<file path="src/rtl/sprite_plotter_pkg.sv">
// sprite_plotter_pkg: screen geometry, colour constants and FSM encoding shared by the sprite plotter.
package sprite_plotter_pkg;
   localparam int SCREEN_W = 160;
   localparam int SCREEN_H = 120;
   localparam int COLOUR_W = 3;
   localparam logic [COLOUR_W-1:0] BLACK = 3'b000;
   localparam logic [COLOUR_W-1:0] WHITE = 3'b111;
   typedef enum logic [1:0] {IDLE, DRAW, DONE} state_t;
endpackage

</file>
<file path="src/rtl/sprite_mask_rom.sv">
// sprite_mask_rom: per-pixel shape mask for the sprite plotter; only built with SPRITE_PLOTTER_MASK_EN.
// Row 0 is blank and columns 24..31 are cut away, giving a non-rectangular outline.
`ifdef SPRITE_PLOTTER_MASK_EN
module sprite_mask_rom
   import sprite_plotter_pkg::*;
(
   input  logic [4:0] row,
   input  logic [4:0] col,
   output logic       bit_o
);
   assign bit_o = (row != 5'd0) && (col < 5'd24);
endmodule
`endif

</file>
<file path="src/rtl/sprite_plotter.sv">
// sprite_plotter: turns a latched top-left position and colour into a row-major WIDTHxHEIGHT pixel write stream.
// Define SPRITE_PLOTTER_MASK_EN to gate each pixel with the sprite_mask_rom shape mask.
module sprite_plotter
   import sprite_plotter_pkg::*;
#(
   parameter int WIDTH  = 12,
   parameter int HEIGHT = 12
) (
   input  logic                clock,
   input  logic                reset,
   input  logic                start,
   input  logic [7:0]          x_in,
   input  logic [6:0]          y_in,
   input  logic [COLOUR_W-1:0] colour_in,
   output logic [7:0]          vga_x,
   output logic [6:0]          vga_y,
   output logic [COLOUR_W-1:0] vga_colour,
   output logic                plot,
   output logic                busy,
   output logic                done
);
   localparam logic [4:0] COL_LAST = 5'(WIDTH - 1);
   localparam logic [4:0] ROW_LAST = 5'(HEIGHT - 1);
   state_t state_q, state_d;
   logic [4:0] col_q, col_d, row_q, row_d;
   logic [7:0] bx_q, bx_d;
   logic [6:0] by_q, by_d;
   logic [COLOUR_W-1:0] colour_q, colour_d;
   logic [8:0] sum_x;
   logic [7:0] sum_y;
   logic last_col, last_row, mask_bit;
   assign last_col = col_q == COL_LAST;
   assign last_row = row_q == ROW_LAST;
   always_comb begin
      state_d  = state_q;
      col_d    = col_q;
      row_d    = row_q;
      bx_d     = bx_q;
      by_d     = by_q;
      colour_d = colour_q;
      case (state_q)
         IDLE: if (start) begin
            bx_d     = x_in;
            by_d     = y_in;
            colour_d = colour_in;
            col_d    = 5'd0;
            row_d    = 5'd0;
            state_d  = DRAW;
         end
         DRAW: begin
            col_d   = last_col ? 5'd0 : col_q + 5'd1;
            row_d   = last_col ? (last_row ? 5'd0 : row_q + 5'd1) : row_q;
            state_d = (last_col && last_row) ? DONE : DRAW;
         end
         default: state_d = IDLE;
      endcase
   end
   always_ff @(posedge clock) begin
      if (reset) begin
         state_q  <= IDLE;
         col_q    <= 5'd0;
         row_q    <= 5'd0;
         bx_q     <= 8'd0;
         by_q     <= 7'd0;
         colour_q <= BLACK;
      end else begin
         state_q  <= state_d;
         col_q    <= col_d;
         row_q    <= row_d;
         bx_q     <= bx_d;
         by_q     <= by_d;
         colour_q <= colour_d;
      end
   end
`ifdef SPRITE_PLOTTER_MASK_EN
   sprite_mask_rom u_mask (.row(row_q), .col(col_q), .bit_o(mask_bit));
`else
   assign mask_bit = 1'b1;
`endif
   // Sums are widened so off-screen pixels clip instead of wrapping onto the screen.
   assign sum_x      = {1'b0, bx_q} + {4'd0, col_q};
   assign sum_y      = {1'b0, by_q} + {3'd0, row_q};
   assign vga_x      = sum_x[7:0];
   assign vga_y      = sum_y[6:0];
   assign vga_colour = colour_q;
   assign plot       = (state_q == DRAW) && (sum_x < 9'(SCREEN_W)) && (sum_y < 8'(SCREEN_H)) && mask_bit;
   assign busy       = state_q != IDLE;
   assign done       = state_q == DONE;
endmodule

</file>
<file path="config.mk">
export PLATFORM = asap7
export DESIGN_NAME = sprite_plotter
export DESIGN_NICKNAME = d
export VERILOG_FILES = /design/src/rtl/sprite_plotter_pkg.sv /design/src/rtl/sprite_mask_rom.sv /design/src/rtl/sprite_plotter.sv
export SDC_FILE = /design/constraint.sdc
export NUM_CORES = 1
export LEC_CHECK = 0
export ABC_AREA = 1
export BUFFER_PORTS_ARGS = -buffer_cell BUFx2_ASAP7_75t_R
export CAP_MARGIN = 10
export CELL_PAD_IN_SITES_DETAIL_PLACEMENT = 1
export CELL_PAD_IN_SITES_GLOBAL_PLACEMENT = 1
export CORE_MARGIN = 1.5
export CORE_UTILIZATION = 40
export CORNER = WC
export CTS_CLUSTER_SIZE = 10
export DETAILED_ROUTE_END_ITERATION = 16
export PLACE_DENSITY = 0.81
export SYNTH_ARGS = -nofsm -noshare
export SYNTH_HDL_FRONTEND = slang
export SYNTH_SLANG_ARGS = --single-unit
</file>
<file path="constraint.sdc">
# times in ps, capacitances in fF
create_clock -name clock -period 390 [get_ports clock]
set_input_delay 39 -clock clock [delete_from_list [all_inputs] [get_ports clock]]
set_output_delay 39 -clock clock [all_outputs]
set_load 2 [all_outputs]
</file>
# ---- Yosys cells after proc, flatten, opt, wreduce, memory -nomap -nowiden
# Index checks and enable logic that the tools add are counted.
dict set report totals {
  regBits 30
  inputBits 21
  wordCells 36
}
dict set report op_classes {
  n_addsub 4
  magnitude_cmp 2
  eq_ne 6
  n_mux 9
  n_reduce_logical 9
}
# operator count
set ops {}
lappend ops {{5-bit two-way mux} 4}
lappend ops {{5-bit case mux with 2 select lines} 2}
lappend ops {{5-bit by 1-bit adder with 5-bit output (second input constant)} 2}
lappend ops {{5-bit by 4-bit equality test with 1-bit output (second input constant)} 2}
lappend ops {{8-bit by 5-bit adder with 9-bit output} 1}
lappend ops {{9-bit by 8-bit less-than comparator with 1-bit output (second input constant)} 1}
lappend ops {{7-bit by 5-bit adder with 8-bit output} 1}
lappend ops {{8-bit by 7-bit less-than comparator with 1-bit output (second input constant)} 1}
lappend ops {{2-bit two-way mux} 2}
lappend ops {{2-bit != test (second input constant)} 2}
lappend ops {{2-bit case mux with 2 select lines} 1}
lappend ops {{2-bit AND reduction} 2}
lappend ops {{2-bit nonzero test} 2}
lappend ops {{1-bit logical AND} 3}
lappend ops {{3-bit AND reduction} 1}
lappend ops {{2-bit by 1-bit equality test with 1-bit output (second input constant)} 1}
lappend ops {{2-bit equality test (second input constant)} 1}
lappend ops {{2-bit zero test} 1}

# ---- Longest topological paths before layout
# Gate-level depths: netlist (run 1).
dict set report logic_depth {
  depth_word 4
  mapped_depth 11
}

# ---- Worst setup path before layout (run 1)
# OpenSTA, ideal clock, no wires.
dict set report synth_timing {
  path_kind {register to output}
  from {reg row_q[0]}
  to {out plot}
  arrival_ps 392.6
  slack_ps -41.6
  path_stages_with_launch 11
  path_buffers 0
  path_cell_list {DFFHQNx1 > NOR2x2 > FAx1 > INVx1 > AOI211x1 > OAI21x1 > NAND2x1 > NOR2x1 > NAND2x2 > NAND2x2 > NOR2x2}
}
dict set report synth_via {
  elab_chain_cells 3
}
# element line_no
set synth_lines {}
lappend synth_lines {{from (decl)} sprite_plotter.sv:25} ;# logic [4:0] col_q, col_d, row_q, row_d;
lappend synth_lines {{from (signal assigned)} sprite_plotter.sv:69} ;# row_q <= row_d;
lappend synth_lines {{7-bit by 5-bit adder with 8-bit output} sprite_plotter.sv:82} ;# assign sum_y = {1'b0, by_q} + {3'd0, row_q};
lappend synth_lines {{8-bit by 7-bit less-than comparator with 1-bit output} sprite_plotter.sv:86} ;# assign plot = (state_q == DRAW) && (sum_x < 9'(SCREEN_W)) && (sum_y < 8'(SCREEN_H)) && mask_bit;
lappend synth_lines {{1-bit logical AND} sprite_plotter.sv:86}
lappend synth_lines {{to (decl)} sprite_plotter.sv:18} ;# output logic plot,
# Every way passes these cells.

# ---- Final worst setup path (run 1)
dict set report layout_timing {
  from {reg by_q[0]}
  to {out plot}
}
dict set report layout_via {
  elab_chain_cells 3
}
# element line_no
set layout_lines {}
lappend layout_lines {{from (decl)} sprite_plotter.sv:27} ;# logic [6:0] by_q, by_d;
lappend layout_lines {{from (signal assigned)} sprite_plotter.sv:71} ;# by_q <= by_d;
lappend layout_lines {{7-bit by 5-bit adder with 8-bit output} sprite_plotter.sv:82}
lappend layout_lines {{8-bit by 7-bit less-than comparator with 1-bit output} sprite_plotter.sv:86}
lappend layout_lines {{1-bit logical AND} sprite_plotter.sv:86}
# Every way passes these cells.

==> results of run 1 <==
==> metrics by stage <==
stage | utilization, % | total power, uW | cell area [um^2] | setup slack, ps | TNS [ps]
floorplan | - | 116 | 32.2 | -37.1 | -37.1
global placement | 49.7 | 127 | 38.3 | -27.8 | -27.8
detailed placement | 49.7 | 128 | 38.3 | -41.8 | -44.2
CTS | 53.0 | 178 | 40.8 | -122 | -919
global route | 53.8 | 186 | 41.4 | -144 | -1234
finish | 53.8 | 179 | 41.4 | -121 | -912
==> sequential cells by signal, indices dropped and copies added (netlist names) <==
| name | flops |
|---|---|
| col_q | 5 |
| state_q | 2 |
| by_q | 7 |
| row_q | 5 |
| vga_colour | 3 |
| bx_q | 8 |
==> repair_timing <==
action | 4_1_cts | 5_1_grt
setup buffers | 11 | 6
hold endpoints to repair | 1 | 0
pin swaps | 23 | 9
gates resized for setup | 28 | 18
hold buffers | 1 | 0
setup endpoints to repair | 17 | 19
==> worst reg2reg max path, stage delays in order, from the launching register on <==
cell and delay [ps]:
DFFHQNx1 105, BUFx2 43, BUFx2 35, NOR2x2 20, AND3x1 41, AO21x2 51, NOR2x2 28, AND2x2 35
OR2x2 33
==> path summary, 6_finish.rpt <==
kind / startpoint / endpoint / slack, ps / depth (start not counted)
min: reset / row_q[4]$_SDFFE_PP0P_ / 14 / 3
max reg2reg: col_q[3]$_SDFFE_PP0P_ / row_q[2]$_SDFFE_PP0P_ / -2 / 8
max: by_q[0]$_SDFFE_PP0P_ / plot / -121 / 11
min reg2reg: vga_colour[1]$_SDFFE_PP0P_ / vga_colour[1]$_SDFFE_PP0P_ / 115 / 2
==> power by group through the flow <==
stage          Combinational (uW)  Sequential, uW  Clock [uW]
2_1_floorplan                33.6            82.7           0
3_3_place_gp                 45.2            82.0           0
3_5_place_dp                 45.7            82.1           0
4_1_cts                      49.0            79.2        50.1
5_1_grt                      53.3            79.5        53.2
6_report                     50.6            79.2        49.5
==> cells in the final DEF (no fill, tap or decap) <==
| cell | count |
|---|---|
| AND4x1 | 2 |
| BUFx4f | 1 |
| NOR2x2 | 8 |
| XOR2x2 | 9 |
| AND2x2 | 5 |
| OR3x1 | 21 |
| OA211x2 | 21 |
| BUFx3 | 17 |
| AO21x2 | 1 |
| AOI21x1 | 8 |
| INVx4 | 2 |
| AND3x1 | 6 |
| FAx1 | 2 |
| MAJx2 | 1 |
| NOR2x1 | 18 |
| BUFx10 | 1 |
| BUFx6f | 15 |
| NAND3x1 | 2 |
| AND4x2 | 1 |
| OAI22x1 | 2 |
| AOI211x1 | 2 |
| AOI22x1 | 1 |
| NAND2x1 | 18 |
| AO32x1 | 1 |
| NOR3x1 | 1 |
| XNOR2x2 | 6 |
| OA21x2 | 3 |
| AO21x1 | 5 |
| INVx2 | 3 |
| OR2x2 | 2 |
| OAI21x1 | 12 |
| INVx1 | 46 |
| INVx3 | 2 |
| NAND2x2 | 5 |
| BUFx2 | 80 |
| AND2x4 | 1 |
| DFFHQNx1 | 30 |
==> layer usage <==
layer	share of wire (%)	vias up	GRT usage, %
M1	-	1030	-
M2	40	1365	13.3
M3	49	102	13.3
M4	5.9	33	1.46
M5	5.0	0	2.36
M6	0	0	0
M7	0	-	0
==> logic make-up (layout without fill, tap and decap cells) <==
kind of cell    count (synthesis)  count (layout)  synth area share (%)
compound gates                 56              56                  20.3
xor+xnor                       15              15                  7.48
fa+ha+maj                       3               3                  1.68
buf+inv                        87             167                  16.0
flops                          30              30                  27.2
simple gates                   90              90                  27.3
==> area by class of cell <==
cell class	count	area (um^2)
multi-input cells	164	18.4
inverters	53	2.51
clock buffers	8	0.758
fillers	586	35.6
well taps	64	1.87
flip-flops and latches	30	8.75
repair buffers	106	9.07
==> results.yml, run 1 <==
status:
  status: "finished, violations left"
  violations: "negative setup slack"
place:
  numPlacedInstances: 403
  gp_congestion: 0.530
  io_buffer_count: 41
  dp.final_hpwl_um: 538
synth:
  yosysTopAreaCellShare_pct: 27.2
  yosysTopAreaCell: "DFFHQNx1"
  synth.distinct_cells: 34
  synth_area_leaders: "DFFHQNx1 27%, OA211x2 7.6%, INVx1 6.7%"
  ys_warn_count: 1
  synth-seq-cells: 30
  synth.cell_area_um2: 32.2
  synthMostInstantiatedCell: "INVx1"
  postSynthAreaPerCell_um2: 0.114
  synthTopCellsByCount: "49 x INVx1, 30 x DFFHQNx1, 28 x BUFx2"
  ys_seq_area_share_pct: 27.2
  synth_cells: 281
  synthFlopType: "DFFHQNx1"
  synth_nets: 304
  synthArstFlopShare_pct: 0
pwr:
  power.internal_uw: 127
  seq_power_share_pct: 44.2
  clkPwrFrac_pct: 27.6
  vdd_drop_max_mv: 0.979
  switching_share_pct: 29.0
  comb_power_share_pct: 28.2
  p_leak_uw: 0.576
  power_density_mw_per_mm2: 4330
  power_switching_uw: 52.1
sta:
  rsz0062_at_grt: "true"
  worstMarginPinSlew_ps: 115
  fmax_mhz: 1960
  hold_viol: 0
  relSlewSlack_pct: 64.2
  period_needed_ps: 511
  slew_viol_final: 0
  final.setup_skew_ps: 6.48
  setup_ws_ps: -121
  post-route-period-util_pct: 131
  setup_viol: 14
  hold_slack_ps: 13.6
worst_setup_path:
  critPathTopFamily: "simple AND/OR/NAND/NOR gates"
  worstSetupEndpointType: "output pin"
  path_class: "register to output pin"
  cp.required_ps: 351
  path_buf_inv: 2
  crit_arrival_ps: 472
  critPathMaxFanout: 2
  cpMaxStageDelayCell: "DFFHQNx1"
  worstSetupStartpointType: "register"
  slowest_delay_ps: 101
  crit_chain: "NOR2x2 -> FAx1 -> BUFx3 -> OAI21x1 -> NAND3x1 -> NAND2x1 -> NOR2x1 -> NAND2x2 -> NAND2x2 -> NOR2x2 -> BUFx6f"
clock_network:
  cts_tree: "built"
  cts-root-buf: "BUFx2"
  cts_buffer_depth: 2
  clk_latency_ps: 76
  clk_pin_slew_ps: 47
  cts_max_level: 2
  cts.sinks: 30
  numCtsBuffers: 5
routing:
  vias_per_cell: 5.95
  routedWlPerCell_um: 1.66
  drtPass1Iterations: 2
  ant_nets: 0
  drc: 0
  wl_m2_um: 280
  routed-via-count: 2530
  wl_um: 706
  initialDrtViolationCount: 41
  wl_m3_um: 348
  routed-wl-m4_um: 42
global_routing:
  track_usage_pct: 6.27
  grt_max_degree: 24
  grt_pass1_vias: 2526
  overflow: 0
  grt_first_pass_wirelength_um: 1140
final_layout:
  area.growth.synth_to_final_pct: 28.7
  stdcell_count: 425
  diodes: 0
  nNetsFinal: 383
  layout-drive-gt1-share_pct: 51.0
floorplanning:
  io_pins: 42
  core_um2: 77.0
  die_w_um: 12.0
  start_util_pct: 41.8
  dieArea_um2: 143
  num_rows: 32
  fp.dieH_um: 12.0
job:
  drv_cap: 0
worst_hold_path:
  hold_class: "input pin to register"
Note: power is estimated with default switching activity, not from simulation.
==> run 2: changes to the inputs <==
- ABC_AREA: 1 -> not set
- ABC_CLOCK_PERIOD_IN_PS: not set -> 390
- CORE_MARGIN: 1.5 -> not set
- PLACE_DENSITY: 0.81 -> 0.8
==> results.yml, run 2 <==
worst_setup_path:
  crit_chain: "NOR2x1 -> FAx1 -> MAJx2 -> MAJx2 -> XNOR2x2 -> OR4x1 -> AND4x2 -> BUFx6f"
  critPathTopFamily: "adder cells"
  path_class: "register to output pin"
  critPathMaxFanout: 3
  path_buf_inv: 1
  cp.required_ps: 351
  worstSetupStartpointType: "register"
  slowest_delay_ps: 92
  path_common_cell: "MAJx2"
  crit_arrival_ps: 506
  worstSetupEndpointType: "output pin"
  cpMaxStageDelayCell: "DFFHQNx1"
global_routing:
  grt_pass1_vias: 2237
  grt_first_pass_wirelength_um: 1020
  overflow: 0
  grt_max_degree: 21
  track_usage_pct: 7.22
final_layout:
  largest_reg_flops: 8
  n_fill_cell: 520
  postLayoutCellArea_um2: 37.7
  final_common_cell: "BUFx2"
  largest_register: "bx_q"
  diodes: 0
  reg.largest.list: "bx_q (8), by_q (7)"
  area.growth.synth_to_final_pct: 28.1
  layout-drive-gt1-share_pct: 63.2
  fin_util_pct: 52.7
  nNetsFinal: 321
  layout.cells.most_common_list: "71 x BUFx2, 30 x DFFHQNx1, 22 x OA211x2, 17 x NAND2x1, 16 x INVx1"
sta:
  post-route-period-util_pct: 140
  slew_viol_final: 0
  period_needed_ps: 545
  hold_viol: 0
  setup_viol: 13
  relSlewSlack_pct: 39.2
  fmax_mhz: 1840
  setup_ws_ps: -155
  rsz0062_at_grt: "true"
  worstMarginPinSlew_ps: 195
  final.setup_skew_ps: 6.11
  finalSetupTns_ps: -1256
synth:
  synth-seq-cells: 30
  synth.cell_area_um2: 29.4
  synthArstFlopShare_pct: 0
  synthTopCellsByCount: "30 x DFFHQNx1, 25 x BUFx2, 22 x OA211x2"
  postSynthAreaPerCell_um2: 0.127
  synthMostInstantiatedCell: "DFFHQNx1"
  synth_cells: 231
  ys_seq_area_share_pct: 29.7
  yosysTopAreaCell: "DFFHQNx1"
  ys_warn_count: 1
  synth_nets: 254
  synth.distinct_cells: 36
  yosysTopAreaCellShare_pct: 29.7
  synthFlopType: "DFFHQNx1"
  synth_area_leaders: "DFFHQNx1 30%, OA211x2 8.7%, XNOR2x2 6.5%"
place:
  dpl_cell_area_um2: 34.7
  dp.final_hpwl_um: 473
  gp_congestion: 0.538
  io_buffer_count: 41
  place_ws_ps: -69.6
clock_network:
  clk_pin_slew_ps: 45
  cts-root-buf: "BUFx2"
  numCtsBuffers: 5
  cts_tree: "built"
  cts_buffer_depth: 2
  clk_latency_ps: 75
  cts_max_level: 2
  cts.sinks: 30
routing:
  drc: 0
  routedWlPerCell_um: 1.70
  ant_nets: 0
  vias_per_cell: 5.89
  routed-wl-m4_um: 39
  routed-via-count: 2125
  initialDrtViolationCount: 36
  wl_um: 613
  wl_m2_um: 227
  wl_m3_um: 327
  drtPass1Iterations: 4
pwr:
  comb_power_share_pct: 26.3
  switching_share_pct: 27.1
  vdd_drop_max_mv: 1.13
  clkPwrFrac_pct: 28.0
  power_density_mw_per_mm2: 4600
  power.internal_uw: 126
  power_switching_uw: 47.0
  p_leak_uw: 0.514
  seq_power_share_pct: 45.7
floorplanning:
  num_rows: 31
  start_util_pct: 41.2
  core_um2: 71.4
  fp.dieH_um: 10.6
  dieArea_um2: 112
  die_w_um: 10.6
  io_pins: 42
status:
  status: "finished, violations left"
  violations: "negative setup slack"
worst_hold_path:
  hold_class: "input pin to register"
job:
  drv_cap: 0
## run 2: cell types whose count changed after synthesis, sizes merged, moves of 5 or more
cell,change
AND2,+6
INV,-33
NAND2,-5
NOR2,-19
OAI21,-10
OR3,-8
XNOR2,+6
## run 2: worst reg2reg max path: stages, from the launching register on
cell and delay (ps):
DFFHQNx1 107, BUFx3 49, NOR2x2 21, AND5x2 41
AND2x4 40, BUFx6f 29, OR3x1 48, AOI21x1 18
## run 2: cell families (layout without fill, tap and decap cells)
family          Yosys count  count (layout)  share of synthesized area [%]
fa+ha+maj                 7               7                           3.62
simple gates             73              73                           24.3
flops                    30              30                           29.7
buf+inv                  51             119                           11.8
compound gates           50              50                           19.6
xor+xnor                 20              20                           10.9
## run 2: layout make-up
cell class	count	area (um^2)	share of cell area, %
Clock buffer	8	0.758	2.01
Inverter	20	0.933	2.48
Sequential cell	30	8.75	23.2
Multi-Input combinational cell	150	17.7	47.0
Tap cell	62	1.81	4.80
Timing Repair Buffer	91	7.71	20.5
## run 2: routing by layer
layer,part of all wire (%),vias up,GRT usage (%)
M1,-,903,-
M4,6.4,25,2.67
M6,0,0,0
M2,37,1116,14.3
M5,3.1,0,2.24
M3,53,81,15.7
M7,0,-,0
## run 2: final timing paths
kind / from / to / slack, ps / cells past startpoint
worst min-delay path: y_in[2] / by_q[2]$_SDFFE_PP0P_ / 7 / 2
worst max register to register: col_q[0]$_SDFFE_PP0P_ / row_q[0]$_SDFFE_PP0P_ / 15 / 7
worst max-delay path: by_q[0]$_SDFFE_PP0P_ / plot / -155 / 8
worst min register to register: vga_colour[1]$_SDFFE_PP0P_ / vga_colour[1]$_SDFFE_PP0P_ / 114 / 2
## run 2: what timing repair did
item	CTS	global route
endpoints found under the hold margin	0	1
gates cloned	0	0
hold buffers	0	1
setup buffers	6	8
pin swaps	14	12
setup endpoints to repair	16	23
resized for setup	37	6
## run 2: per-stage QoR
stage	hold WS, ps	std cells	power [uW]
floorplan	80.2	231	114
global placement	90.0	343	123
detailed placement	90.6	343	124
CTS	2.68	356	174
global route	0.512	361	179
finish	6.87	361	173
## run 2: power groups by stage
stage	registers [uW]	logic [uW]	clock network [uW]
detailed placement	82.0	41.8	0
finish	79.2	45.6	48.5
global route	79.5	48.0	51.3
CTS	79.1	45.9	49.0
global placement	81.9	41.2	0
floorplan	83.1	31.1	0
==> run 3: changes to the inputs <==
- CORE_ASPECT_RATIO: not set -> 1.75
==> results.yml, run 3 (synthesized netlist as in run 2, its figures left out) <==
status:
  status: "finished, violations left"
  violations: "negative setup slack"
routing:
  vias_per_cell: 5.91
  drtPass1Iterations: 2
  wl_m2_um: 194
  wl_um: 653
  routedWlPerCell_um: 1.69
  routed-via-count: 2282
  drc: 0
  initialDrtViolationCount: 40
  ant_nets: 0
  wl_m3_um: 387
  routed-wl-m4_um: 29
final_layout:
  largest_reg_flops: 8
  n_fill_cell: 537
  final_common_cell: "BUFx2"
  nNetsFinal: 327
  layout.cells.most_common_list: "73 x BUFx2, 30 x DFFHQNx1, 22 x OA211x2, 17 x INVx1, 17 x NAND2x1"
  area.growth.synth_to_final_pct: 31.7
  diodes: 0
  layout-drive-gt1-share_pct: 63.5
  largest_register: "bx_q"
  reg.largest.list: "bx_q (8), by_q (7)"
clock_network:
  cts_max_level: 2
  cts_buffer_depth: 2
  cts.sinks: 30
  numCtsBuffers: 5
  clk_latency_ps: 78
  hold_buffers: 0
  cts_tree: "built"
  clk_pin_slew_ps: 29
  cts-root-buf: "BUFx4"
sta:
  finalSetupTns_ps: -1360
  post-route-period-util_pct: 139
  relSlewSlack_pct: 38.5
  final.setup_skew_ps: 4.30
  worstMarginPinSlew_ps: 197
  fmax_mhz: 1850
  slew_viol_final: 0
  rsz0062_at_grt: "true"
  period_needed_ps: 540
  setup_ws_ps: -150
  hold_viol: 0
  setup_viol: 17
global_routing:
  grt_first_pass_wirelength_um: 1050
  overflow: 0
  grt_max_degree: 21
  grt_pass1_vias: 2394
  track_usage_pct: 7.47
worst_setup_path:
  crit_arrival_ps: 501
  path_class: "register to output pin"
  cp.required_ps: 351
  worstSetupEndpointType: "output pin"
  critPathMaxFanout: 3
  reg2reg_slack_ps: -12
  crit_start: "by_q[0]$_SDFFE_PP0P_"
  timing.rr.start: "col_q[1]$_SDFFE_PP0P_"
  worstSetupStartpointType: "register"
floorplanning:
  dieArea_um2: 113
  io_pins: 42
  die_w_um: 8.48
  num_rows: 41
  start_util_pct: 41.3
  core_um2: 71.1
  fp.dieH_um: 13.3
place:
  dp.final_hpwl_um: 498
  gp_congestion: 0.507
  io_buffer_count: 41
pwr:
  power_density_mw_per_mm2: 4450
  finalPower_uw: 172
  p_leak_uw: 0.524
  vdd_drop_max_mv: 1.50
worst_hold_path:
  hp-start: "y_in[4]"
  hold_class: "input pin to register"
job:
  drv_cap: 0
run 3: cell types whose count changed in the layout (fill, tap and decap cells not counted), sizes merged:
cell  delta
BUF      +5
run 3: area by class of cell:
class	instances	area [um^2]	area share [%]
well taps	82	2.39	6.17
repair buffers	97	8.21	21.2
multi-input cells	150	17.8	45.9
clock buffers	7	0.656	1.69
flip-flops and latches	30	8.75	22.6
inverters	20	0.962	2.48
run 3: final timing paths:
check	end	depth (start not counted)
setup / recovery	plot	8
hold / removal	by_q[4]$_SDFFE_PP0P_	2
setup reg to reg	row_q[4]$_SDFFE_PP0P_	8
hold reg to reg	vga_colour[2]$_SDFFE_PP0P_	2
run 3: power by group:
part | switching [uW] | internal (uW) | total, uW
combinational | 20.1 | 26.9 | 47.5
sequential | 3.05 | 76.2 | 79.3
clock | 23.5 | 21.9 | 45.4
total | 46.6 | 125 | 172
run 3: per-stage QoR:
step / hold WS [ps] / util (%) / setup WS [ps] / instances / cell area (um^2)
finish: 8.72 / 54.4 / -150 / 386 / 38.7
global route: 5.13 / 54.4 / -164 / 386 / 38.7
CTS: 6.85 / 53.6 / -149 / 382 / 38.1
detailed placement: 95.3 / 49.8 / -71.6 / 364 / 35.4
global placement: 94.9 / 49.8 / -65.3 / 364 / 35.4
floorplan: 80.2 / - / -59.0 / 231 / 29.5
run 3: worst max-delay path, stage by stage, from the launching register on:
cell      delay (ps)
DFFHQNx1          88
NOR2x1            31
FAx1              48
MAJx2             49
MAJx2             35
XNOR2x2           56
OR4x1             59
AND4x2            32
BUFx6f            26
run 3: repair_timing:
item,4_1_cts,5_1_grt
pin swaps,10,10
setup buffers,12,7
hold endpoints to repair,0,0
gates resized for setup,33,13
endpoints found under the setup margin,15,18
run 3: routing by layer:
metal / global-route usage, % / part of all wire [%]
M2: 12.2 / 30
M3: 18.0 / 59
M4: 1.60 / 4.4
M5: 3.92 / 6.3
M6: 0 / 0
M7: 0 / 0
